The PDK used here is IHP SG13G2 with a modified .lib file: the timing, capacitance and power values were changed, while the .lef, .gds and wire RC files are unchanged. All results below are for the modified .lib, and differ from what the original PDK gives.

### src/rtl/mem_access_stage.sv
// Memory-access pipeline stage: issues data-cache requests with a req/hit
// handshake, stalls upstream latches until the cache answers, tracks the
// LL/SC link register (snoop-invalidatable) and latches the processor halt.
module mem_access_stage #(
    parameter int ADDR_W      = 32,
    parameter int DATA_W      = 32,
    parameter int OFFSET_BITS = 2
) (
    input  logic              CLK,
    input  logic              nRST,
    input  logic              valid_in,
    input  logic              ren_in,
    input  logic              wen_in,
    input  logic              ll_in,
    input  logic              sc_in,
    input  logic              halt_in,
    input  logic [ADDR_W-1:0] addr_in,
    input  logic [DATA_W-1:0] wdat_in,
    input  logic              dhit,
    input  logic [DATA_W-1:0] dload,
    input  logic              snoop_inv,
    input  logic [ADDR_W-1:0] snoop_addr,
    output logic              dREN,
    output logic              dWEN,
    output logic [ADDR_W-1:0] daddr,
    output logic [DATA_W-1:0] dstore,
    output logic              stall,
    output logic              memwb_enable,
    output logic [DATA_W-1:0] result_out,
    output logic              halted
);

    localparam int WA_W = ADDR_W - OFFSET_BITS;

    typedef enum logic [1:0] {
        IDLE   = 2'd0,
        REQ    = 2'd1,
        HALTED = 2'd2
    } state_t;

    state_t            state_q, state_d;
    logic              req_ren_q, req_ren_d;
    logic              req_wen_q, req_wen_d;
    logic              req_sc_q, req_sc_d;
    logic              req_ll_q, req_ll_d;
    logic [ADDR_W-1:0] req_addr_q, req_addr_d;
    logic [DATA_W-1:0] req_wdat_q, req_wdat_d;
    logic              link_valid_q, link_valid_d;
    logic [WA_W-1:0]   link_addr_q, link_addr_d;

    // Word-granular address views; byte offsets never matter for the link.
    logic [WA_W-1:0] addr_in_word;
    logic [WA_W-1:0] snoop_word;
    logic [WA_W-1:0] req_word;
    logic            unused_snoop_offset;

    assign addr_in_word        = addr_in[ADDR_W-1:OFFSET_BITS];
    assign snoop_word          = snoop_addr[ADDR_W-1:OFFSET_BITS];
    assign req_word            = req_addr_q[ADDR_W-1:OFFSET_BITS];
    assign unused_snoop_offset = ^snoop_addr[OFFSET_BITS-1:0];

    logic snoop_hits_link;
    logic snoop_hits_req;
    logic sc_fails;

    // A snoop hitting the current link kills it, even in the cycle an SC is judged.
    assign snoop_hits_link = snoop_inv && link_valid_q && (snoop_word == link_addr_q);
    assign snoop_hits_req  = snoop_inv && (snoop_word == req_word);
    assign sc_fails        = !link_valid_q || (addr_in_word != link_addr_q) || snoop_hits_link;

    // State, request and link registers with asynchronous active-low reset.
    always_ff @(posedge CLK or negedge nRST) begin
        if (!nRST) begin
            state_q      <= IDLE;
            req_ren_q    <= 1'b0;
            req_wen_q    <= 1'b0;
            req_sc_q     <= 1'b0;
            req_ll_q     <= 1'b0;
            req_addr_q   <= '0;
            req_wdat_q   <= '0;
            link_valid_q <= 1'b0;
            link_addr_q  <= '0;
        end else begin
            state_q      <= state_d;
            req_ren_q    <= req_ren_d;
            req_wen_q    <= req_wen_d;
            req_sc_q     <= req_sc_d;
            req_ll_q     <= req_ll_d;
            req_addr_q   <= req_addr_d;
            req_wdat_q   <= req_wdat_d;
            link_valid_q <= link_valid_d;
            link_addr_q  <= link_addr_d;
        end
    end

    // Next-state, request latching, link update and pipeline-control outputs.
    always_comb begin
        logic ll_done;
        logic clear_link;

        state_d      = state_q;
        req_ren_d    = req_ren_q;
        req_wen_d    = req_wen_q;
        req_sc_d     = req_sc_q;
        req_ll_d     = req_ll_q;
        req_addr_d   = req_addr_q;
        req_wdat_d   = req_wdat_q;
        link_valid_d = link_valid_q;
        link_addr_d  = link_addr_q;
        dREN         = 1'b0;
        dWEN         = 1'b0;
        daddr        = '0;
        dstore       = '0;
        stall        = 1'b0;
        memwb_enable = 1'b1;
        result_out   = '0;
        ll_done      = 1'b0;
        clear_link   = 1'b0;

        case (state_q)
            IDLE: begin
                if (valid_in && halt_in) begin
                    state_d = HALTED;
                end else if (valid_in && wen_in && sc_in && sc_fails) begin
                    // Failed SC retires immediately with status 0 and no request.
                    clear_link = 1'b1;
                end else if (valid_in && (ren_in || wen_in)) begin
                    req_ren_d    = ren_in;
                    req_wen_d    = wen_in;
                    req_sc_d     = sc_in;
                    req_ll_d     = ll_in;
                    req_addr_d   = addr_in;
                    req_wdat_d   = wdat_in;
                    stall        = 1'b1;
                    memwb_enable = 1'b0;
                    state_d      = REQ;
                end
            end
            REQ: begin
                dREN   = req_ren_q;
                dWEN   = req_wen_q;
                daddr  = req_addr_q;
                dstore = req_wdat_q;
                if (dhit) begin
                    if (req_ren_q) begin
                        result_out = dload;
                    end else begin
                        result_out = {{(DATA_W-1){1'b0}}, req_sc_q};
                    end
                    ll_done    = req_ll_q;
                    clear_link = req_sc_q;
                    req_ren_d  = 1'b0;
                    req_wen_d  = 1'b0;
                    req_sc_d   = 1'b0;
                    req_ll_d   = 1'b0;
                    req_addr_d = '0;
                    req_wdat_d = '0;
                    state_d    = IDLE;
                end else begin
                    stall        = 1'b1;
                    memwb_enable = 1'b0;
                end
            end
            HALTED: begin
                stall        = 1'b1;
                memwb_enable = 1'b0;
            end
            default: begin
                state_d = IDLE;
            end
        endcase

        // A completing LL installs a new link unless a snoop on that same word
        // arrives in the same cycle; otherwise snoops on the old link clear it.
        if (ll_done) begin
            link_valid_d = !snoop_hits_req;
            link_addr_d  = req_word;
        end else if (clear_link || snoop_hits_link) begin
            link_valid_d = 1'b0;
        end
    end

    assign halted = (state_q == HALTED);

endmodule

### config.mk
export PLATFORM = ihp-sg13g2
export DESIGN_NAME = mem_access_stage
export DESIGN_NICKNAME = d
export VERILOG_FILES = /design/src/rtl/mem_access_stage.sv
export SDC_FILE = /design/constraint.sdc
export NUM_CORES = 1
export LEC_CHECK = 0
export BUFFER_PORTS_ARGS = -buffer_cell sg13g2_buf_2
export CAP_MARGIN = 10
export CORE_ASPECT_RATIO = 0.7
export CORE_UTILIZATION = 57
export DETAILED_ROUTE_END_ITERATION = 8
export LIB_FILES = /design/modified/sg13g2_stdcell_typ_1p20V_25C.lib
export PLACE_DENSITY = 0.9
export SKIP_CTS_REPAIR_TIMING = 1
export SLEW_MARGIN = 10
export SYNTH_ARGS = -nofsm -noshare
export SYNTH_HDL_FRONTEND = slang
export SYNTH_SLANG_ARGS = --single-unit
### constraint.sdc
create_clock -name CLK -period 1.95 [get_ports CLK]
set_input_delay 0.0975 -clock CLK [delete_from_list [all_inputs] [get_ports CLK]]
set_output_delay 0.0975 -clock CLK [all_outputs]
set_load 0.02 [all_outputs]
### ihp-sg13g2_excerpts/config.mk
# From ihp-sg13g2/config.mk (excerpt)
# The design's config.mk overrides what is set with ?=.
export DONT_USE_CELLS += \
sg13g2_lgcp_1 \
sg13g2_sighold \
sg13g2_slgcp_1 \
sg13g2_dfrbp_2
export IO_PLACER_V ?= Metal2
export IO_PLACER_H ?= Metal3
export CORE_MARGIN ?= 17.5
export PLACE_DENSITY ?= 0.65
export MIN_ROUTING_LAYER    ?= Metal2
export MAX_ROUTING_LAYER    ?= Metal5
### ihp-sg13g2_excerpts/tech.lef
# From ihp-sg13g2/lef/sg13g2_tech.lef (excerpt)
LAYER Metal1
  TYPE ROUTING ;
  DIRECTION HORIZONTAL ;
  PITCH 0.42 ;
  WIDTH 0.16 ;
END Metal1
LAYER Metal2
  TYPE ROUTING ;
  DIRECTION VERTICAL ;
  PITCH 0.48 ;
  WIDTH 0.20 ;
END Metal2
LAYER Metal3
  TYPE ROUTING ;
  DIRECTION HORIZONTAL ;
  PITCH 0.42 ;
  WIDTH 0.20 ;
END Metal3
LAYER Metal4
  TYPE ROUTING ;
  DIRECTION VERTICAL ;
  PITCH 0.48 ;
  WIDTH 0.20 ;
END Metal4
LAYER Metal5
  TYPE ROUTING ;
  DIRECTION HORIZONTAL ;
  PITCH 0.42 ;
  WIDTH 0.20 ;
END Metal5
# From ihp-sg13g2/lef/sg13g2_stdcell.lef (excerpt)
SITE CoreSite
  CLASS CORE ;
  SIZE 0.48 BY 3.78 ;
END CoreSite
### ihp-sg13g2_excerpts/setRC.tcl
# From ihp-sg13g2/setRC.tcl (excerpt)
# kohm/um and pF/um, for estimates until the routed wires are extracted.
set_layer_rc -layer Metal2 -resistance 2.53519E-03 -capacitance 1.69121E-04
set_layer_rc -layer Metal3 -resistance 1.54329E-03 -capacitance 1.82832E-04
set_layer_rc -layer Metal4 -resistance 6.31424E-04 -capacitance 1.66454E-04
set_layer_rc -layer Metal5 -resistance 6.84051E-04 -capacitance 8.57431E-05
set_wire_rc -signal -resistance 2.07259E-03 -capacitance 1.73072E-04
set_wire_rc -clock -resistance 2.48603E-03 -capacitance 1.44812E-04
### ihp-sg13g2_excerpts/modified/cells.lib
/* modified .lib (not the original values) */
/* Excerpt of the modified library that the flow read. Cells: for some kinds of gate, the type with
   the most instances after synthesis of the first run. Some cells of the worst setup path after
   layout of the first run are included. Delay tables are given for some arcs of that path, cut to
   the rows and columns near its slews and loads. Further tables are examples, with their first few
   index points only. Other cells, attributes and tables are omitted. */
/* /design/modified/sg13g2_stdcell_typ_1p20V_25C.lib (modified) */
library (sg13g2_stdcell_typ_1p20V_25C) {
  delay_model : table_lookup;
  capacitive_load_unit (1,pf);
  leakage_power_unit : "1pW";
  time_unit : "1ns";
  voltage_unit : "1V";
  nom_voltage : 1.2;
  power_lut_template (POWER_7x7ds1) {
    variable_1 : input_transition_time;
    variable_2 : total_output_net_capacitance;
  }
  lu_table_template (TIMING_DELAY_7x7ds1) {
    variable_1 : input_net_transition;
    variable_2 : total_output_net_capacitance;
  }
  power_lut_template (passive_POWER_7x1ds1) {
    variable_1 : input_transition_time;
  }
  cell (sg13g2_a21oi_2) {
    area : 14.5152;
    pin (Y) {
      direction : "output";
      function : "!((A1*A2)+B1)";
      timing () {
        related_pin : "A2";
        timing_sense : negative_unate;
        timing_type : combinational;
        cell_fall (TIMING_DELAY_7x7ds1) {
          index_1 ("0.0186, 0.0966");
          index_2 ("0.001, 0.0468");
          values ( \
            "0.0252496, 0.0855135", \
            "0.0425943, 0.108693" \
          );
        }
      }
    }
    pin (A1) {
      direction : "input";
      capacitance : 0.00482482;
    }
    pin (A2) {
      direction : "input";
      capacitance : 0.00504663;
    }
    pin (B1) {
      direction : "input";
      capacitance : 0.00468129;
    }
  }
  cell (sg13g2_a22oi_1) {
    area : 10.8486;
    cell_leakage_power : 301.337;
    pin (Y) {
      direction : "output";
      function : "!((A1*A2)+(B1*B2))";
    }
    pin (A1) {
      direction : "input";
      capacitance : 0.002576;
    }
    pin (A2) {
      direction : "input";
      capacitance : 0.00256942;
    }
    pin (B1) {
      direction : "input";
      capacitance : 0.00252143;
    }
    pin (B2) {
      direction : "input";
      capacitance : 0.00250277;
    }
  }
  cell (sg13g2_and2_1) {
    area : 9.072;
    cell_leakage_power : 187.15;
    pin (X) {
      direction : "output";
      function : "(A*B)";
      internal_power () {
        related_pin : "B";
        rise_power (POWER_7x7ds1) {
          index_1 ("0.0186, 0.0966, 0.174");
          index_2 ("0.001, 0.0234, 0.039");
          values ( \
            "0.00707219, 0.00743644, 0.00743857", \
            "0.00684907, 0.00717514, 0.00726232", \
            "0.00680842, 0.00708023, 0.00711169" \
          );
        }
      }
    }
    pin (A) {
      direction : "input";
      capacitance : 0.00172894;
    }
    pin (B) {
      direction : "input";
      capacitance : 0.00172456;
    }
  }
  cell (sg13g2_and4_1) {
    area : 14.5152;
    pin (X) {
      direction : "output";
      function : "(A*B*C*D)";
      timing () {
        related_pin : "D";
        timing_sense : positive_unate;
        timing_type : combinational;
        cell_rise (TIMING_DELAY_7x7ds1) {
          index_1 ("0.0186, 0.0966");
          index_2 ("0.001, 0.0234");
          values ( \
            "0.0684378, 0.109032", \
            "0.0821333, 0.122916" \
          );
        }
      }
    }
    pin (A) {
      direction : "input";
      capacitance : 0.00161144;
    }
    pin (B) {
      direction : "input";
      capacitance : 0.00169714;
    }
    pin (C) {
      direction : "input";
      capacitance : 0.00169401;
    }
    pin (D) {
      direction : "input";
      capacitance : 0.00169942;
    }
  }
  cell (sg13g2_buf_1) {
    area : 7.2576;
    cell_leakage_power : 282.412;
    pin (X) {
      direction : "output";
      function : "A";
      timing () {
        related_pin : "A";
        timing_sense : positive_unate;
        timing_type : combinational;
        cell_fall (TIMING_DELAY_7x7ds1) {
          index_1 ("0.0186, 0.0966");
          index_2 ("0.001, 0.0234, 0.039");
          values ( \
            "0.031092, 0.0636557, 0.0842367", \
            "0.050434, 0.0838602, 0.10448" \
          );
        }
      }
    }
    pin (A) {
      direction : "input";
      capacitance : 0.00208232;
    }
  }
  cell (sg13g2_dfrbpq_1) {
    area : 48.9888;
    cell_leakage_power : 786.195;
    pin (Q) {
      direction : "output";
      function : "IQ";
      timing () {
        related_pin : "CLK";
        timing_sense : non_unate;
        timing_type : rising_edge;
        cell_rise (TIMING_DELAY_7x7ds1) {
          index_1 ("0.0186, 0.0966, 0.174");
          index_2 ("0.001, 0.0234, 0.039");
          values ( \
            "0.090661, 0.128502, 0.153626", \
            "0.112452, 0.150627, 0.175818", \
            "0.12734, 0.165445, 0.190629" \
          );
        }
      }
    }
    pin (CLK) {
      direction : "input";
      capacitance : 0.00238192;
      internal_power () {
        rise_power (passive_POWER_7x1ds1) {
          index_1 ("0.0186, 0.0966");
          values ( \
            "0.00905838, 0.00874161" \
          );
        }
      }
    }
    pin (D) {
      direction : "input";
      capacitance : 0.00122087;
    }
    pin (RESET_B) {
      direction : "input";
      capacitance : 0.00437453;
    }
    ff (IQ,IQN) {
      clear : "RESET_B'";
      clocked_on : "CLK";
      next_state : "D";
    }
  }
  cell (sg13g2_inv_1) {
    area : 5.4432;
    cell_leakage_power : 110.256;
    pin (Y) {
      direction : "output";
      function : "!(A)";
      timing () {
        related_pin : "A";
        timing_sense : negative_unate;
        timing_type : combinational;
        cell_fall (TIMING_DELAY_7x7ds1) {
          index_1 ("0.0186, 0.0966");
          index_2 ("0.001, 0.0234, 0.039");
          values ( \
            "0.0131233, 0.0476178, 0.0703613", \
            "0.0261916, 0.077781, 0.102618" \
          );
        }
      }
    }
    pin (A) {
      direction : "input";
      capacitance : 0.00283878;
    }
  }
  cell (sg13g2_mux2_1) {
    area : 18.144;
    cell_leakage_power : 394.142;
    pin (X) {
      direction : "output";
      function : "(!S*A0)+(S*A1)";
      timing () {
        related_pin : "A0";
        timing_sense : positive_unate;
        timing_type : combinational;
        cell_rise (TIMING_DELAY_7x7ds1) {
          index_1 ("0.0186, 0.0966");
          index_2 ("0.001, 0.0234");
          values ( \
            "0.0660981, 0.125182", \
            "0.0958103, 0.155173" \
          );
        }
      }
    }
    pin (A0) {
      direction : "input";
      capacitance : 0.00219663;
    }
    pin (A1) {
      direction : "input";
      capacitance : 0.00227884;
    }
    pin (S) {
      direction : "input";
      capacitance : 0.00398974;
    }
  }
  cell (sg13g2_nand2_1) {
    area : 7.2576;
    cell_leakage_power : 198.239;
    pin (Y) {
      direction : "output";
      function : "!(A*B)";
    }
    pin (A) {
      direction : "input";
      capacitance : 0.00190471;
    }
    pin (B) {
      direction : "input";
      capacitance : 0.00196556;
    }
  }
  cell (sg13g2_nand4_1) {
    area : 10.8864;
    pin (Y) {
      direction : "output";
      function : "!(A*B*C*D)";
      timing () {
        related_pin : "D";
        timing_sense : negative_unate;
        timing_type : combinational;
        cell_fall (TIMING_DELAY_7x7ds1) {
          index_1 ("0.0186, 0.0966");
          index_2 ("0.001, 0.0234");
          values ( \
            "0.0472851, 0.148707", \
            "0.0620126, 0.165291" \
          );
        }
      }
    }
    pin (A) {
      direction : "input";
      capacitance : 0.00189488;
    }
    pin (B) {
      direction : "input";
      capacitance : 0.00198682;
    }
    pin (C) {
      direction : "input";
      capacitance : 0.00199919;
    }
    pin (D) {
      direction : "input";
      capacitance : 0.00197956;
    }
  }
  cell (sg13g2_nor2b_1) {
    area : 9.072;
    cell_leakage_power : 299.593;
    pin (Y) {
      direction : "output";
      function : "!(A+!B_N)";
    }
    pin (A) {
      direction : "input";
      capacitance : 0.00210491;
    }
    pin (B_N) {
      direction : "input";
      capacitance : 0.00163147;
    }
  }
  cell (sg13g2_nor4_2) {
    area : 21.7728;
    pin (Y) {
      direction : "output";
      function : "!(A+B+C+D)";
      timing () {
        related_pin : "B";
        timing_sense : negative_unate;
        timing_type : combinational;
        cell_rise (TIMING_DELAY_7x7ds1) {
          index_1 ("0.0186, 0.0966, 0.174");
          index_2 ("0.001, 0.0468");
          values ( \
            "0.0617132, 0.221101", \
            "0.0764278, 0.236587", \
            "0.0860047, 0.248902" \
          );
        }
      }
    }
    pin (A) {
      direction : "input";
      capacitance : 0.00414639;
    }
    pin (B) {
      direction : "input";
      capacitance : 0.00411636;
    }
    pin (C) {
      direction : "input";
      capacitance : 0.00408388;
    }
    pin (D) {
      direction : "input";
      capacitance : 0.00398446;
    }
  }
  cell (sg13g2_o21ai_1) {
    area : 9.072;
    cell_leakage_power : 336.862;
    pin (Y) {
      direction : "output";
      function : "!((A1+A2)*B1)";
      timing () {
        related_pin : "A1";
        timing_sense : negative_unate;
        timing_type : combinational;
        cell_rise (TIMING_DELAY_7x7ds1) {
          index_1 ("0.0186, 0.0966");
          index_2 ("0.001, 0.0234");
          values ( \
            "0.0568153, 0.190083", \
            "0.0810461, 0.217627" \
          );
        }
      }
    }
    pin (A1) {
      direction : "input";
      capacitance : 0.00219151;
    }
    pin (A2) {
      direction : "input";
      capacitance : 0.00217139;
    }
    pin (B1) {
      direction : "input";
      capacitance : 0.00208626;
    }
  }
  cell (sg13g2_or2_1) {
    area : 9.072;
    cell_leakage_power : 271.152;
    pin (X) {
      direction : "output";
      function : "(A+B)";
      timing () {
        related_pin : "A";
        timing_sense : positive_unate;
        timing_type : combinational;
        cell_rise (TIMING_DELAY_7x7ds1) {
          index_1 ("0.0186, 0.0966");
          index_2 ("0.001, 0.0234, 0.039");
          values ( \
            "0.0394567, 0.0856387, 0.116042", \
            "0.0654713, 0.11202, 0.14246" \
          );
        }
      }
    }
    pin (A) {
      direction : "input";
      capacitance : 0.00246875;
    }
    pin (B) {
      direction : "input";
      capacitance : 0.00229712;
    }
  }
  cell (sg13g2_xnor2_1) {
    area : 14.5152;
    cell_leakage_power : 463.545;
    pin (Y) {
      direction : "output";
      function : "!(A^B)";
      timing () {
        related_pin : "B";
        timing_sense : non_unate;
        timing_type : combinational;
        cell_rise (TIMING_DELAY_7x7ds1) {
          index_1 ("0.0186, 0.0966");
          index_2 ("0.001, 0.0234, 0.039");
          values ( \
            "0.02357, 0.090105, 0.135117", \
            "0.0377195, 0.108111, 0.153268" \
          );
        }
      }
      internal_power () {
        related_pin : "B";
        rise_power (POWER_7x7ds1) {
          index_1 ("0.0186, 0.0966");
          index_2 ("0.001, 0.0234");
          values ( \
            "0.0058069, 0.00578277", \
            "0.00556075, 0.00567584" \
          );
        }
      }
    }
    pin (A) {
      direction : "input";
      capacitance : 0.00382282;
    }
    pin (B) {
      direction : "input";
      capacitance : 0.00346005;
    }
  }
}
The following results are with the modified .lib, not the original.
======== Use of the excerpt's cells after synthesis of the first run ========
instances and area
  cell                           number  total area (µm²)
  dfrbpq_1                       101     4947.9
  and2_1                         98      889.1
  nor2b_1                        77      698.5
  nand2_1                        74      537.1
  a22oi_1                        70      759.4
  xnor2_1                        69      1001.5
  o21ai_1                        40      362.9
  buf_1                          39      283.0
  mux2_1                         26      471.7
  nand4_1                        19      206.8
  inv_1                          11      59.9
  and4_1                         2       29.0
  nor4_2                         1       21.8
  a21oi_2                        1       14.5
  or2_1                          1       9.1
  types not in the excerpt (13)  104     1181.2
  all cells                      733     11473.4

======== Slew, load and delay along the final worst setup path of the first run ========
Extracted parasitics: loads include the wires, and delays are computed at the effective capacitance, not at the whole load.
start of the path
  path type ............................... reg2out
  launch clock arrival .................... 0.1593 ns
arc by arc
  cell      pins      transitions   wire delay to the input (ns)  input transition (ns)  load capacitance (pF)  arc delay (ns)
  dfrbpq_1  CLK to Q  rise to rise  0.0000                        0.0145                 0.0160                 0.1148
  xnor2_1   B to Y    rise to rise  0.0002                        0.0425                 0.0172                 0.0767
  nand4_1   D to Y    rise to fall  0.0004                        0.0834                 0.0132                 0.1156
  nor4_2    B to Y    fall to rise  0.0002                        0.1004                 0.0093                 0.1059
  and4_1    D to X    rise to rise  0.0002                        0.0826                 0.0114                 0.0985
  a21oi_2   A2 to Y   rise to fall  0.0001                        0.0340                 0.0240                 0.0592
  buf_1     A to X    fall to fall  0.0007                        0.0601                 0.0325                 0.0861
  a21oi_1   A1 to Y   fall to rise  0.0003                        0.0628                 0.0082                 0.0651
  inv_1     A to Y    rise to fall  0.0001                        0.0580                 0.0029                 0.0233
  buf_2     A to X    fall to fall  0.0000                        0.0149                 0.0236                 0.0527
end of the path
  arrival ................................. 0.9596 ns
  required time ........................... 1.8525 ns
  setup slack ............................. 0.8929 ns

The following results are with the modified .lib, not the original.
==> metrics.txt, run 1 <==
# TYPE chip_impl_metric gauge
chip_impl_info{name="run_status",value="finished with violations"} 1
chip_impl_info{name="global_route.peak_usage_layer",value="Metal2"} 1
chip_impl_metric{name="setup_tns",unit="ns"} 0
chip_impl_metric{name="report.final.hold_viol_count",unit=""} 0
chip_impl_metric{name="ys_seq_elements",unit=""} 101
chip_impl_metric{name="place_ws",unit="ns"} 0.922
chip_impl_info{name="endpoint_kind",value="primary output"} 1
chip_impl_metric{name="well_tap_count",unit=""} 0
chip_impl_metric{name="synth_cell_type_count",unit=""} 28
chip_impl_metric{name="worst_slew_slack_as_a_fraction_of_its_limit",unit="%"} 93.8
chip_impl_metric{name="final-max-slew-violation-count",unit=""} 0
chip_impl_metric{name="layout_cell_share_with_drive_strength_beyond_1",unit="%"} 26.0
chip_impl_metric{name="max_freq",unit="MHz"} 946
chip_impl_metric{name="detail-route-antenna-nets",unit=""} 0
chip_impl_metric{name="syn_avg_cell_area",unit="sq um"} 15.7
chip_impl_metric{name="tritoncts.num_buffers",unit=""} 17
chip_impl_info{name="min_path_type",value="primary input to register"} 1
chip_impl_metric{name="dp.cells",unit=""} 997
chip_impl_metric{name="critical_path_required",unit="ns"} 1.85
chip_impl_metric{name="timing.final.setup_violations",unit=""} 0
chip_impl_metric{name="grt_first_pass_wirelength",unit="mm"} 43.9
chip_impl_metric{name="layout_min_cycle_time",unit="ns"} 1.06
chip_impl_metric{name="path_max_fanout",unit=""} 8
chip_impl_metric{name="die_height",unit="um"} 154
chip_impl_info{name="crit_path_start",value="link_addr_q[5]$_DFFE_PN0P_"} 1
chip_impl_metric{name="routedWlPerCell",unit="um"} 28.7
chip_impl_metric{name="syn_to_final_growth",unit="%"} 26.3
chip_impl_metric{name="ff2ff_path_depth",unit=""} 11
chip_impl_metric{name="peakVddDrop",unit="V"} 0.00775
chip_impl_metric{name="power_frac_clock",unit="%"} 40.1
chip_impl_info{name="cts_tree",value="built"} 1
chip_impl_metric{name="clk_latency",unit="ns"} 0.16
chip_impl_metric{name="detailed_place_hpwl",unit="mm"} 23.8
chip_impl_info{name="timing.critical_path.to",value="memwb_enable"} 1
chip_impl_metric{name="diodes",unit=""} 0
chip_impl_metric{name="grt_usage",unit="%"} 12.3
chip_impl_metric{name="fanout_violations",unit=""} 1
chip_impl_metric{name="final_core_util",unit="%"} 73.2
chip_impl_metric{name="synth_nets",unit=""} 871
chip_impl_metric{name="synth-seq-area-share",unit="%"} 43.1
chip_impl_metric{name="core.rowCount",unit=""} 31
chip_impl_metric{name="critical_path_arrival",unit="ns"} 0.96
chip_impl_metric{name="num-nets-final",unit=""} 1154
chip_impl_info{name="timing.rr.end",value="req_addr_q[19]$_DFFE_PN0P_"} 1
chip_impl_metric{name="intPower",unit="mW"} 3.67
chip_impl_metric{name="ys.warnings.count",unit=""} 1
chip_impl_metric{name="portBuffers",unit=""} 236
chip_impl_metric{name="critical-path-max-stage-delay",unit="ns"} 0.12
chip_impl_info{name="root_buffer",value="buf_8"} 1
chip_impl_metric{name="tritoncts_num_sinks",unit=""} 101
chip_impl_metric{name="period_share",unit="%"} 54.2
chip_impl_metric{name="routabilityCongestion",unit=""} 0.542
chip_impl_metric{name="die_x",unit="um"} 205
chip_impl_metric{name="regToRegSetupSlack",unit="ns"} 0.89
chip_impl_info{name="final_common_cell",value="buf_2"} 1
chip_impl_metric{name="antenna_found_initial",unit=""} 0
chip_impl_metric{name="cell_area_power_density",unit="mW/mm^2"} 310
chip_impl_info{name="grt_setup_unrepaired",value="false"} 1
chip_impl_metric{name="floorplan.initialDensity",unit="%"} 58.0
chip_impl_metric{name="finalWirelength",unit="mm"} 29.4
chip_impl_metric{name="multiInputGateArea",unit="sq mm"} 0.00587
chip_impl_metric{name="core-area",unit="sq mm"} 0.0198
chip_impl_metric{name="dieArea",unit="sq mm"} 0.0314
chip_impl_metric{name="detail_route.drc_violations",unit=""} 0
chip_impl_metric{name="grt_pass1_vias",unit=""} 6141
chip_impl_metric{name="postSynthCellCount",unit=""} 733
chip_impl_metric{name="fin_hold_ws",unit="ns"} 0.0241
chip_impl_metric{name="worst_setup_hold_path_clk_slew",unit="ns"} 0.01
chip_impl_metric{name="switching_share",unit="%"} 18.4
chip_impl_info{name="commonest_non_fill_non_tap_cells_in_the_layout",value="buf_2, dfrbpq_1, and2_1"} 1
chip_impl_info{name="worstPathCellList",value="xnor2_1, nand4_1, nor4_2, and4_1, a21oi_2, buf_1, a21oi_1, inv_1, buf_2"} 1
chip_impl_metric{name="leakage",unit="nW"} 1050
chip_impl_metric{name="vias",unit=""} 6072
chip_impl_metric{name="htreeDepth",unit=""} 4
chip_impl_metric{name="cell_area_after_technology_mapping",unit="sq mm"} 0.0115
chip_impl_metric{name="seq_area",unit="sq mm"} 0.00495
chip_impl_metric{name="num-fill-cells",unit=""} 909
chip_impl_metric{name="global_route.overflow_total",unit=""} 0
chip_impl_metric{name="power.net_switching",unit="mW"} 0.828
chip_impl_metric{name="detail_route.iter0.violations",unit=""} 390
chip_impl_metric{name="setup_slack",unit="ns"} 0.893
chip_impl_metric{name="groute.layer.metal4.usage",unit="%"} 0.214
chip_impl_metric{name="grt_util_metal3",unit="%"} 20.4
chip_impl_info{name="cp_slowest_cell",value="nand4_1"} 1
chip_impl_metric{name="cts-root-to-sink-buffers",unit=""} 2
chip_impl_metric{name="route.detailed.vias_per_inst",unit=""} 5.92
chip_impl_info{name="crit_path_start_kind",value="register"} 1
chip_impl_metric{name="power.share.sequential",unit="%"} 51.0
chip_impl_metric{name="max_slew.worst_pin.slew",unit="ns"} 0.156
chip_impl_metric{name="worst_clock_skew",unit="ns"} 0.00541
chip_impl_metric{name="io-pin-count",unit=""} 239
chip_impl_info{name="violated_checks",value="max-fanout violations"} 1
chip_impl_metric{name="gr-usage-metal2",unit="%"} 29.7
chip_impl_metric{name="pin_count_of_the_biggest_net_entering_global_routing",unit=""} 17
chip_impl_info{name="worstSetupPathType",value="register to primary output"} 1
chip_impl_info{name="critical_path.reg2reg.startpoint",value="link_addr_q[5]$_DFFE_PN0P_"} 1
chip_impl_metric{name="detailedRoute.firstPassIterationCount",unit=""} 5
chip_impl_metric{name="layout.cells.non_filler",unit=""} 1025
chip_impl_metric{name="comb_power_share",unit="%"} 8.9
chip_impl_metric{name="cap_violations",unit=""} 0
[kinds of logic after synthesis]
kind of cell | after synthesis | synth area share [%]
mux | 26 | 4.11
buf+inv | 68 | 5.71
simple gates | 339 | 26.3
flops | 101 | 43.1
xor+xnor | 81 | 10.2
compound gates | 118 | 10.5
[per-layer routing]
| metal | vias to the layer above | wire, um | share of wire, % |
|---|---|---|---|
| Metal4 | 0 | 1130 | 3.8 |
| Metal1 | 3163 | - | - |
| Metal3 | 184 | 13600 | 46 |
| Metal2 | 2725 | 14700 | 50 |
| Metal5 | - | 0 | 0 |
[cell type report]
type / count / area share [%]
Timing Repair Buffer: 321 / 19.0
Sequential cell: 101 / 34.1
Inverter: 11 / 0.413
Multi-Input combinational cell: 564 / 40.5
Clock buffer: 28 / 5.86
[sequential cells by signal, summed over array words and instances, names as in the netlist]
signal and cells:
link_addr_q 30, link_valid_q 1, req_addr_q 32, req_ll_q 1, req_ren_q 1, req_sc_q 1
req_wdat_q 32, req_wen_q 1, state_q 2
[how the worst min path moves through the flow]
stage	startpoint	endpoint	slack, ns	depth (start not counted)
final	wdat_in[18]	req_wdat_q[18]$_DFFE_PN0P_	0.02	3
after detailed placement	req_addr_q[30]$_DFFE_PN0P_	link_addr_q[28]$_DFFE_PN0P_	0.18	2
after CTS	wdat_in[1]	req_wdat_q[1]$_DFFE_PN0P_	0.009	3
after global routing	wdat_in[25]	req_wdat_q[25]$_DFFE_PN0P_	0.008	3
after floorplan	nRST	link_addr_q[0]$_DFFE_PN0P_	0.15	0
after global placement	req_addr_q[30]$_DFFE_PN0P_	link_addr_q[28]$_DFFE_PN0P_	0.17	2
[critical path, delay by kind of cell (launching register included)]
family | cells | cell delay (ns)
and+or+nand+nor | 3 | 0.33
buffers and inverters | 3 | 0.16
AOI/OAI and AO/OA | 2 | 0.13
DFF | 1 | 0.11
xor gates and xnor gates | 1 | 0.08
[cell usage after synthesis]
master	number	share of area (%)
a21o_1	1	0.11
a21oi_1	5	0.40
a21oi_2	1	0.13
a221oi_1	1	0.13
a22oi_1	70	6.6
and2_1	98	7.7
and3_1	2	0.22
and4_1	2	0.25
buf_1	39	2.5
buf_16	2	0.79
buf_2	7	0.55
buf_4	6	0.76
buf_8	3	0.62
dfrbpq_1	101	43
inv_1	11	0.52
mux2_1	26	4.1
nand2_1	74	4.7
nand2b_1	9	0.71
nand3_1	42	3.3
nand4_1	19	1.8
nor2_1	5	0.32
nor2b_1	77	6.1
nor4_1	9	0.85
nor4_2	1	0.19
o21ai_1	40	3.2
or2_1	1	0.079
xnor2_1	69	8.7
xor2_1	12	1.5
[metrics by stage]
stage | total power [mW] | area, sq um
final | 4.50 | 14500
after global routing | 4.62 | 14500
after CTS | 4.49 | 14500
after detailed placement | 2.69 | 13600
after global placement | 2.67 | 13600
after floorplan | 2.49 | 11500
[power groups by stage]
stage          Clock (mW)  Combinational [mW]  Sequential, mW
2_1_floorplan           0               0.203            2.28
3_3_place_gp            0               0.377            2.30
3_5_place_dp            0               0.386            2.30
4_1_cts              1.81               0.394            2.29
5_1_grt              1.88               0.440            2.30
6_report             1.80               0.400            2.29
Power figures use the tool's default switching activity.
==> run 2, diff against run 1 <==
CORE_UTILIZATION = 53   (was 57)
PLACE_DENSITY = 0.84   (was 0.9)
clock period = 1 ns   (was 1.95 ns; I/O delays follow)
The following results are with the modified .lib, not the original.
==> metrics.txt, run 2 (synthesized netlist as in run 1, its figures left out) <==
# TYPE chip_impl_metric gauge
chip_impl_metric{name="num-fill-cells",unit=""} 975
chip_impl_metric{name="worst_setup_hold_path_clk_slew",unit="ns"} 0.02
chip_impl_metric{name="layout_cell_share_with_drive_strength_beyond_1",unit="%"} 25.3
chip_impl_metric{name="well_tap_count",unit=""} 0
chip_impl_metric{name="final_core_util",unit="%"} 73.5
chip_impl_info{name="reg.largest.list",value="req_addr_q (32), req_wdat_q (32), link_addr_q (30)"} 1
chip_impl_metric{name="route.detailed.vias_per_inst",unit=""} 6.04
chip_impl_metric{name="detailed_place_hpwl",unit="mm"} 25.2
chip_impl_info{name="timing.rr.end",value="req_addr_q[3]$_DFFE_PN0P_"} 1
chip_impl_metric{name="vias",unit=""} 6629
chip_impl_metric{name="seq_area",unit="sq mm"} 0.00495
chip_impl_metric{name="number_of_cells_traversed_by_the_worst_hold_path",unit=""} 3
chip_impl_metric{name="metal3_length",unit="mm"} 14.7
chip_impl_metric{name="final-max-slew-violation-count",unit=""} 0
chip_impl_metric{name="grt_pass1_vias",unit=""} 6422
chip_impl_metric{name="dieArea",unit="sq mm"} 0.0333
chip_impl_metric{name="htreeDepth",unit=""} 4
chip_impl_metric{name="core.rowCount",unit=""} 32
chip_impl_info{name="min_path_type",value="primary input to register"} 1
chip_impl_metric{name="portBuffers",unit=""} 236
chip_impl_metric{name="cts-root-to-sink-buffers",unit=""} 2
chip_impl_metric{name="detail_route.iter0.violations",unit=""} 411
chip_impl_metric{name="critical_path_required",unit="ns"} 0.95
chip_impl_metric{name="grt_usage",unit="%"} 12.2
chip_impl_metric{name="peakVddDrop",unit="V"} 0.0171
chip_impl_metric{name="multiInputGateArea",unit="sq mm"} 0.00591
chip_impl_metric{name="cap_violations",unit=""} 0
chip_impl_metric{name="leakage",unit="nW"} 1140
chip_impl_metric{name="clk_latency",unit="ns"} 0.16
chip_impl_metric{name="routabilityCongestion",unit=""} 0.553
chip_impl_metric{name="setup_tns",unit="ns"} 0
chip_impl_metric{name="num-nets-final",unit=""} 1226
chip_impl_metric{name="detail-route-antenna-nets",unit=""} 0
chip_impl_metric{name="total_power",unit="mW"} 8.98
chip_impl_info{name="worstSetupPathType",value="primary input to primary output"} 1
chip_impl_metric{name="core-area",unit="sq mm"} 0.0212
chip_impl_metric{name="path_max_fanout",unit=""} 8
chip_impl_metric{name="report.final.hold_viol_count",unit=""} 0
chip_impl_info{name="violated_checks",value="max-fanout violations"} 1
chip_impl_metric{name="detailedRoute.firstPassIterationCount",unit=""} 4
chip_impl_metric{name="diodes",unit=""} 0
chip_impl_metric{name="global_route.overflow_total",unit=""} 0
chip_impl_info{name="critical_path.reg2reg.startpoint",value="link_addr_q[3]$_DFFE_PN0P_"} 1
chip_impl_metric{name="period_share",unit="%"} 98.1
chip_impl_metric{name="grt_first_pass_wirelength",unit="mm"} 45.9
chip_impl_metric{name="tritoncts_num_sinks",unit=""} 101
chip_impl_metric{name="ff2ff_path_depth",unit=""} 11
chip_impl_metric{name="fanout_violations",unit=""} 1
chip_impl_metric{name="floorplan.initialDensity",unit="%"} 54.2
chip_impl_metric{name="io-pin-count",unit=""} 239
chip_impl_metric{name="timing.final.setup_violations",unit=""} 0
chip_impl_metric{name="cell_area_power_density",unit="mW/mm^2"} 576
chip_impl_info{name="hold_end",value="req_addr_q[29]$_DFFE_PN0P_"} 1
chip_impl_info{name="endpoint_kind",value="primary output"} 1
chip_impl_info{name="holdCritStartpoint",value="addr_in[29]"} 1
chip_impl_metric{name="max_freq",unit="MHz"} 1020
chip_impl_metric{name="layout_min_cycle_time",unit="ns"} 0.981
chip_impl_metric{name="regToRegSetupSlack",unit="ns"} 0.09
chip_impl_metric{name="worst_slew_slack_as_a_fraction_of_its_limit",unit="%"} 93.4
chip_impl_metric{name="detailed_routed_wire_length_on_metal4",unit="mm"} 1.42
chip_impl_info{name="crit_path_start",value="addr_in[5]"} 1
chip_impl_info{name="run_status",value="finished with violations"} 1
chip_impl_info{name="root_buffer",value="buf_8"} 1
chip_impl_metric{name="worst_clock_skew",unit="ns"} 0.00233
chip_impl_metric{name="finalWirelength",unit="mm"} 32.8
chip_impl_metric{name="critical_path_arrival",unit="ns"} 0.93
chip_impl_metric{name="die_x",unit="um"} 211
chip_impl_info{name="cts_tree",value="built"} 1
chip_impl_metric{name="tritoncts.num_buffers",unit=""} 17
chip_impl_metric{name="die_height",unit="um"} 158
chip_impl_metric{name="detail_route.drc_violations",unit=""} 0
chip_impl_metric{name="detail_route.wirelength.metal2",unit="mm"} 16.5
chip_impl_metric{name="antenna_found_initial",unit=""} 0
chip_impl_metric{name="pin_count_of_the_biggest_net_entering_global_routing",unit=""} 17
chip_impl_metric{name="max_slew.worst_pin.slew",unit="ns"} 0.164
chip_impl_metric{name="routedWlPerCell",unit="um"} 29.9
chip_impl_info{name="crit_path_start_kind",value="primary input"} 1
chip_impl_info{name="final_common_cell",value="buf_2"} 1
chip_impl_metric{name="fin_hold_ws",unit="ns"} 0.00946
chip_impl_info{name="commonest_non_fill_non_tap_cells_in_the_layout",value="buf_2, dfrbpq_1, and2_1"} 1
chip_impl_metric{name="syn_to_final_growth",unit="%"} 35.8
run 2: cell count changes in the layout (fill, tap and decap cells not counted):
cell / previous run / this run
buf_8: 1 / 3
dlygate4sd3_1: 0 / 55
nor4_1: 9 / 7
nor4_2: 1 / 3
buf_1: 84 / 94
buf_2: 248 / 253
a21oi_1: 5 / 3
a21oi_2: 1 / 3
run 2: critical path: stages:
cell	delay, ns
dlygate4sd3_1	0.22
buf_2	0.04
xnor2_1	0.05
nand4_1	0.11
nor4_2	0.11
and4_1	0.10
a21oi_2	0.04
buf_2	0.07
a21oi_2	0.06
inv_1	0.02
buf_2	0.05
run 2: layer usage:
layer	GRT usage (%)	share of wire, %	up-vias
Metal1	-	-	3291
Metal4	0.0417	4.3	4
Metal5	0.135	0.31	-
Metal3	20.5	45	250
Metal2	29.3	50	3084
run 2: per-stage QoR:
step | instance area [sq um] | worst slack, ns | instances
2_1_floorplan | 11500 | 0.271 | 733
3_3_place_gp | 13800 | 0.120 | 1013
3_5_place_dp | 13800 | 0.116 | 1013
4_1_cts | 14600 | -0.0498 | 1041
5_1_grt | 15600 | -0.00278 | 1097
6_report | 15600 | 0.0194 | 1097
run 2: how the worst max path moves through the flow:
| stage | to | slack [ns] | cells after the start |
|---|---|---|---|
| floorplan | memwb_enable | 0.27 | 9 |
| global placement | req_wdat_q[8]$_DFFE_PN0P_ | 0.12 | 9 |
| detailed placement | req_addr_q[3]$_DFFE_PN0P_ | 0.12 | 10 |
| CTS | memwb_enable | -0.05 | 9 |
| global route | memwb_enable | -0.003 | 11 |
| finish | memwb_enable | 0.02 | 11 |
run 2: power by group:
part           internal (mW)  switching (mW)  total (mW)
clock                   2.40            1.15        3.55
sequential              4.37           0.108        4.48
combinational          0.498           0.444       0.943
run 2: cell type report:
cell class,count,share of cell area (%)
multi-input cells,564,37.9
flip-flops and latches,101,31.7
repair buffers,393,24.5
clock buffers,28,5.45
inverters,11,0.384
==> run 3, diff against run 2 <==
PLACE_DENSITY = 0.83   (was 0.84)
The following results are with the modified .lib, not the original.
==> metrics.txt, run 3 (synthesized netlist as in run 1, its figures left out) <==
# TYPE chip_impl_metric gauge
chip_impl_metric{name="die_x",unit="um"} 211
chip_impl_metric{name="max_freq",unit="MHz"} 1040
chip_impl_metric{name="critical_path_required",unit="ns"} 0.95
chip_impl_info{name="cts_tree",value="built"} 1
chip_impl_metric{name="layout.cell_area.non_filler",unit="sq mm"} 0.0156
chip_impl_metric{name="setup_tns",unit="ns"} 0
chip_impl_metric{name="worst_clock_skew",unit="ns"} 0.00494
chip_impl_metric{name="route.detailed.vias_per_inst",unit=""} 5.82
chip_impl_metric{name="critical_path_arrival",unit="ns"} 0.91
chip_impl_metric{name="grt_first_pass_wirelength",unit="mm"} 44.3
chip_impl_metric{name="total_power",unit="mW"} 8.94
chip_impl_info{name="violated_checks",value="max-fanout violations"} 1
chip_impl_metric{name="finalWirelength",unit="mm"} 31.1
chip_impl_metric{name="vias",unit=""} 6375
chip_impl_metric{name="core-area",unit="sq mm"} 0.0212
chip_impl_metric{name="antenna_found_initial",unit=""} 0
chip_impl_metric{name="grt_pass1_vias",unit=""} 6267
chip_impl_metric{name="htreeDepth",unit=""} 4
chip_impl_metric{name="worst_slew_slack_as_a_fraction_of_its_limit",unit="%"} 91.2
chip_impl_info{name="root_buffer",value="buf_8"} 1
chip_impl_metric{name="well_tap_count",unit=""} 0
chip_impl_metric{name="max_slew.worst_pin.slew",unit="ns"} 0.221
chip_impl_metric{name="layout_cell_share_with_drive_strength_beyond_1",unit="%"} 25.2
chip_impl_metric{name="routabilityCongestion",unit=""} 0.565
chip_impl_metric{name="core.rowCount",unit=""} 32
chip_impl_info{name="worstSetupPathType",value="primary input to primary output"} 1
chip_impl_metric{name="syn_to_final_growth",unit="%"} 35.8
chip_impl_info{name="crit_path_start_kind",value="primary input"} 1
chip_impl_metric{name="detailed_routed_wire_length_on_metal4",unit="um"} 815
chip_impl_info{name="min_path_type",value="primary input to register"} 1
chip_impl_metric{name="cap_violations",unit=""} 0
chip_impl_metric{name="grt_usage",unit="%"} 11.7
chip_impl_metric{name="detail_route.drc_violations",unit=""} 0
chip_impl_metric{name="layout_min_cycle_time",unit="ns"} 0.961
chip_impl_metric{name="final-max-slew-violation-count",unit=""} 0
chip_impl_metric{name="detail-route-antenna-nets",unit=""} 0
chip_impl_metric{name="power_frac_clock",unit="%"} 39.5
chip_impl_info{name="endpoint_kind",value="primary output"} 1
chip_impl_metric{name="die_height",unit="um"} 158
chip_impl_info{name="final_common_cell",value="buf_2"} 1
chip_impl_metric{name="fanout_violations",unit=""} 1
chip_impl_metric{name="worst_setup_hold_path_clk_slew",unit="ns"} 0.02
chip_impl_metric{name="comb_power_share",unit="%"} 10.4
chip_impl_metric{name="seq_area",unit="sq mm"} 0.00495
chip_impl_metric{name="intPower",unit="mW"} 7.28
chip_impl_metric{name="place_ws",unit="ns"} 0.0965
chip_impl_metric{name="period_share",unit="%"} 96.1
chip_impl_metric{name="num-nets-final",unit=""} 1224
chip_impl_metric{name="detailedRoute.firstPassIterationCount",unit=""} 4
chip_impl_metric{name="tritoncts_num_sinks",unit=""} 101
chip_impl_metric{name="timing.final.setup_violations",unit=""} 0
chip_impl_metric{name="tritoncts.num_buffers",unit=""} 17
chip_impl_metric{name="cts-root-to-sink-buffers",unit=""} 2
chip_impl_metric{name="floorplan.initialDensity",unit="%"} 54.2
chip_impl_metric{name="num-fill-cells",unit=""} 990
chip_impl_metric{name="global_route.overflow_total",unit=""} 0
chip_impl_metric{name="detail_route.wirelength.metal2",unit="mm"} 16.2
chip_impl_metric{name="dieArea",unit="sq mm"} 0.0333
chip_impl_metric{name="portBuffers",unit=""} 236
chip_impl_info{name="reg.largest.list",value="req_addr_q (32), req_wdat_q (32), link_addr_q (30)"} 1
chip_impl_metric{name="metal3_length",unit="mm"} 14.1
chip_impl_metric{name="fin_hold_ws",unit="ns"} 0.00322
chip_impl_metric{name="peakVddDrop",unit="V"} 0.00893
chip_impl_metric{name="clk_latency",unit="ns"} 0.16
chip_impl_metric{name="leakage",unit="nW"} 1130
chip_impl_metric{name="power.share.sequential",unit="%"} 50.0
chip_impl_metric{name="io-pin-count",unit=""} 239
chip_impl_metric{name="switching_share",unit="%"} 18.6
chip_impl_metric{name="path_max_fanout",unit=""} 4
chip_impl_metric{name="routedWlPerCell",unit="um"} 28.4
chip_impl_metric{name="diodes",unit=""} 0
chip_impl_metric{name="multiInputGateArea",unit="sq mm"} 0.00589
chip_impl_metric{name="cell_area_power_density",unit="mW/mm^2"} 574
chip_impl_metric{name="post_dp_cell_area",unit="sq mm"} 0.0138
chip_impl_metric{name="report.final.hold_viol_count",unit=""} 0
chip_impl_metric{name="detailed_place_hpwl",unit="mm"} 24.8
chip_impl_metric{name="detail_route.iter0.violations",unit=""} 392
chip_impl_info{name="run_status",value="finished with violations"} 1
chip_impl_metric{name="setup_slack",unit="ns"} 0.0389
chip_impl_info{name="commonest_non_fill_non_tap_cells_in_the_layout",value="buf_2, dfrbpq_1, and2_1"} 1
chip_impl_metric{name="pin_count_of_the_biggest_net_entering_global_routing",unit=""} 17
chip_impl_metric{name="power.net_switching",unit="mW"} 1.66
==> run 3: routing by layer <==
layer / vias to the layer above / track usage [%] / part of all wire, %
Metal5: - / 0 / 0.067
Metal4: 2 / 0 / 2.6
Metal3: 163 / 19.8 / 45
Metal2: 2922 / 28.2 / 52
Metal1: 3288 / - / -
==> run 3: area by class of cell <==
class                      count  area share [%]
inverter                      11           0.384
timing repair buffer         391            24.6
sequential                   101            31.7
clock buffer                  28            5.45
multi-input combinational    564            37.8
==> run 3: per-stage QoR <==
| stage | std cells | util (%) |
|---|---|---|
| after floorplan | 733 | - |
| after global placement | 1007 | 65.0 |
| after detailed placement | 1007 | 65.0 |
| after CTS | 1035 | 69.0 |
| after global routing | 1095 | 73.5 |
| final | 1095 | 73.5 |
==> run 3: worst max-delay path, stage by stage <==
cell and delay [ns]:
dlygate4sd3_1 0.22, buf_2 0.05, xnor2_1 0.07, nand4_1 0.13
nor4_2 0.12, and4_1 0.10, a21oi_2 0.05, a21oi_2 0.06
inv_1 0.02, buf_2 0.05
==> run 3: path summary, 6_finish.rpt <==
check	from	to	slack, ns	cells after the start
max	addr_in[21]	memwb_enable	0.04	10
min	addr_in[13]	req_addr_q[13]$_DFFE_PN0P_	0.003	3
max reg2reg	link_addr_q[19]$_DFFE_PN0P_	req_addr_q[25]$_DFFE_PN0P_	0.09	10
min reg2reg	req_wdat_q[3]$_DFFE_PN0P_	req_wdat_q[3]$_DFFE_PN0P_	0.18	2
max in group asynchronous	nRST	req_wdat_q[26]$_DFFE_PN0P_	0.68	4
min in group asynchronous	nRST	req_addr_q[30]$_DFFE_PN0P_	0.07	2
==> run 3: power by group through the flow <==
stage / logic (mW) / clock network, mW / registers (mW)
finish: 0.931 / 3.54 / 4.48
global route: 1.02 / 3.70 / 4.49
CTS: 0.780 / 3.55 / 4.47
detailed placement: 0.768 / 0 / 4.49
global placement: 0.750 / 0 / 4.48
floorplan: 0.396 / 0 / 4.45
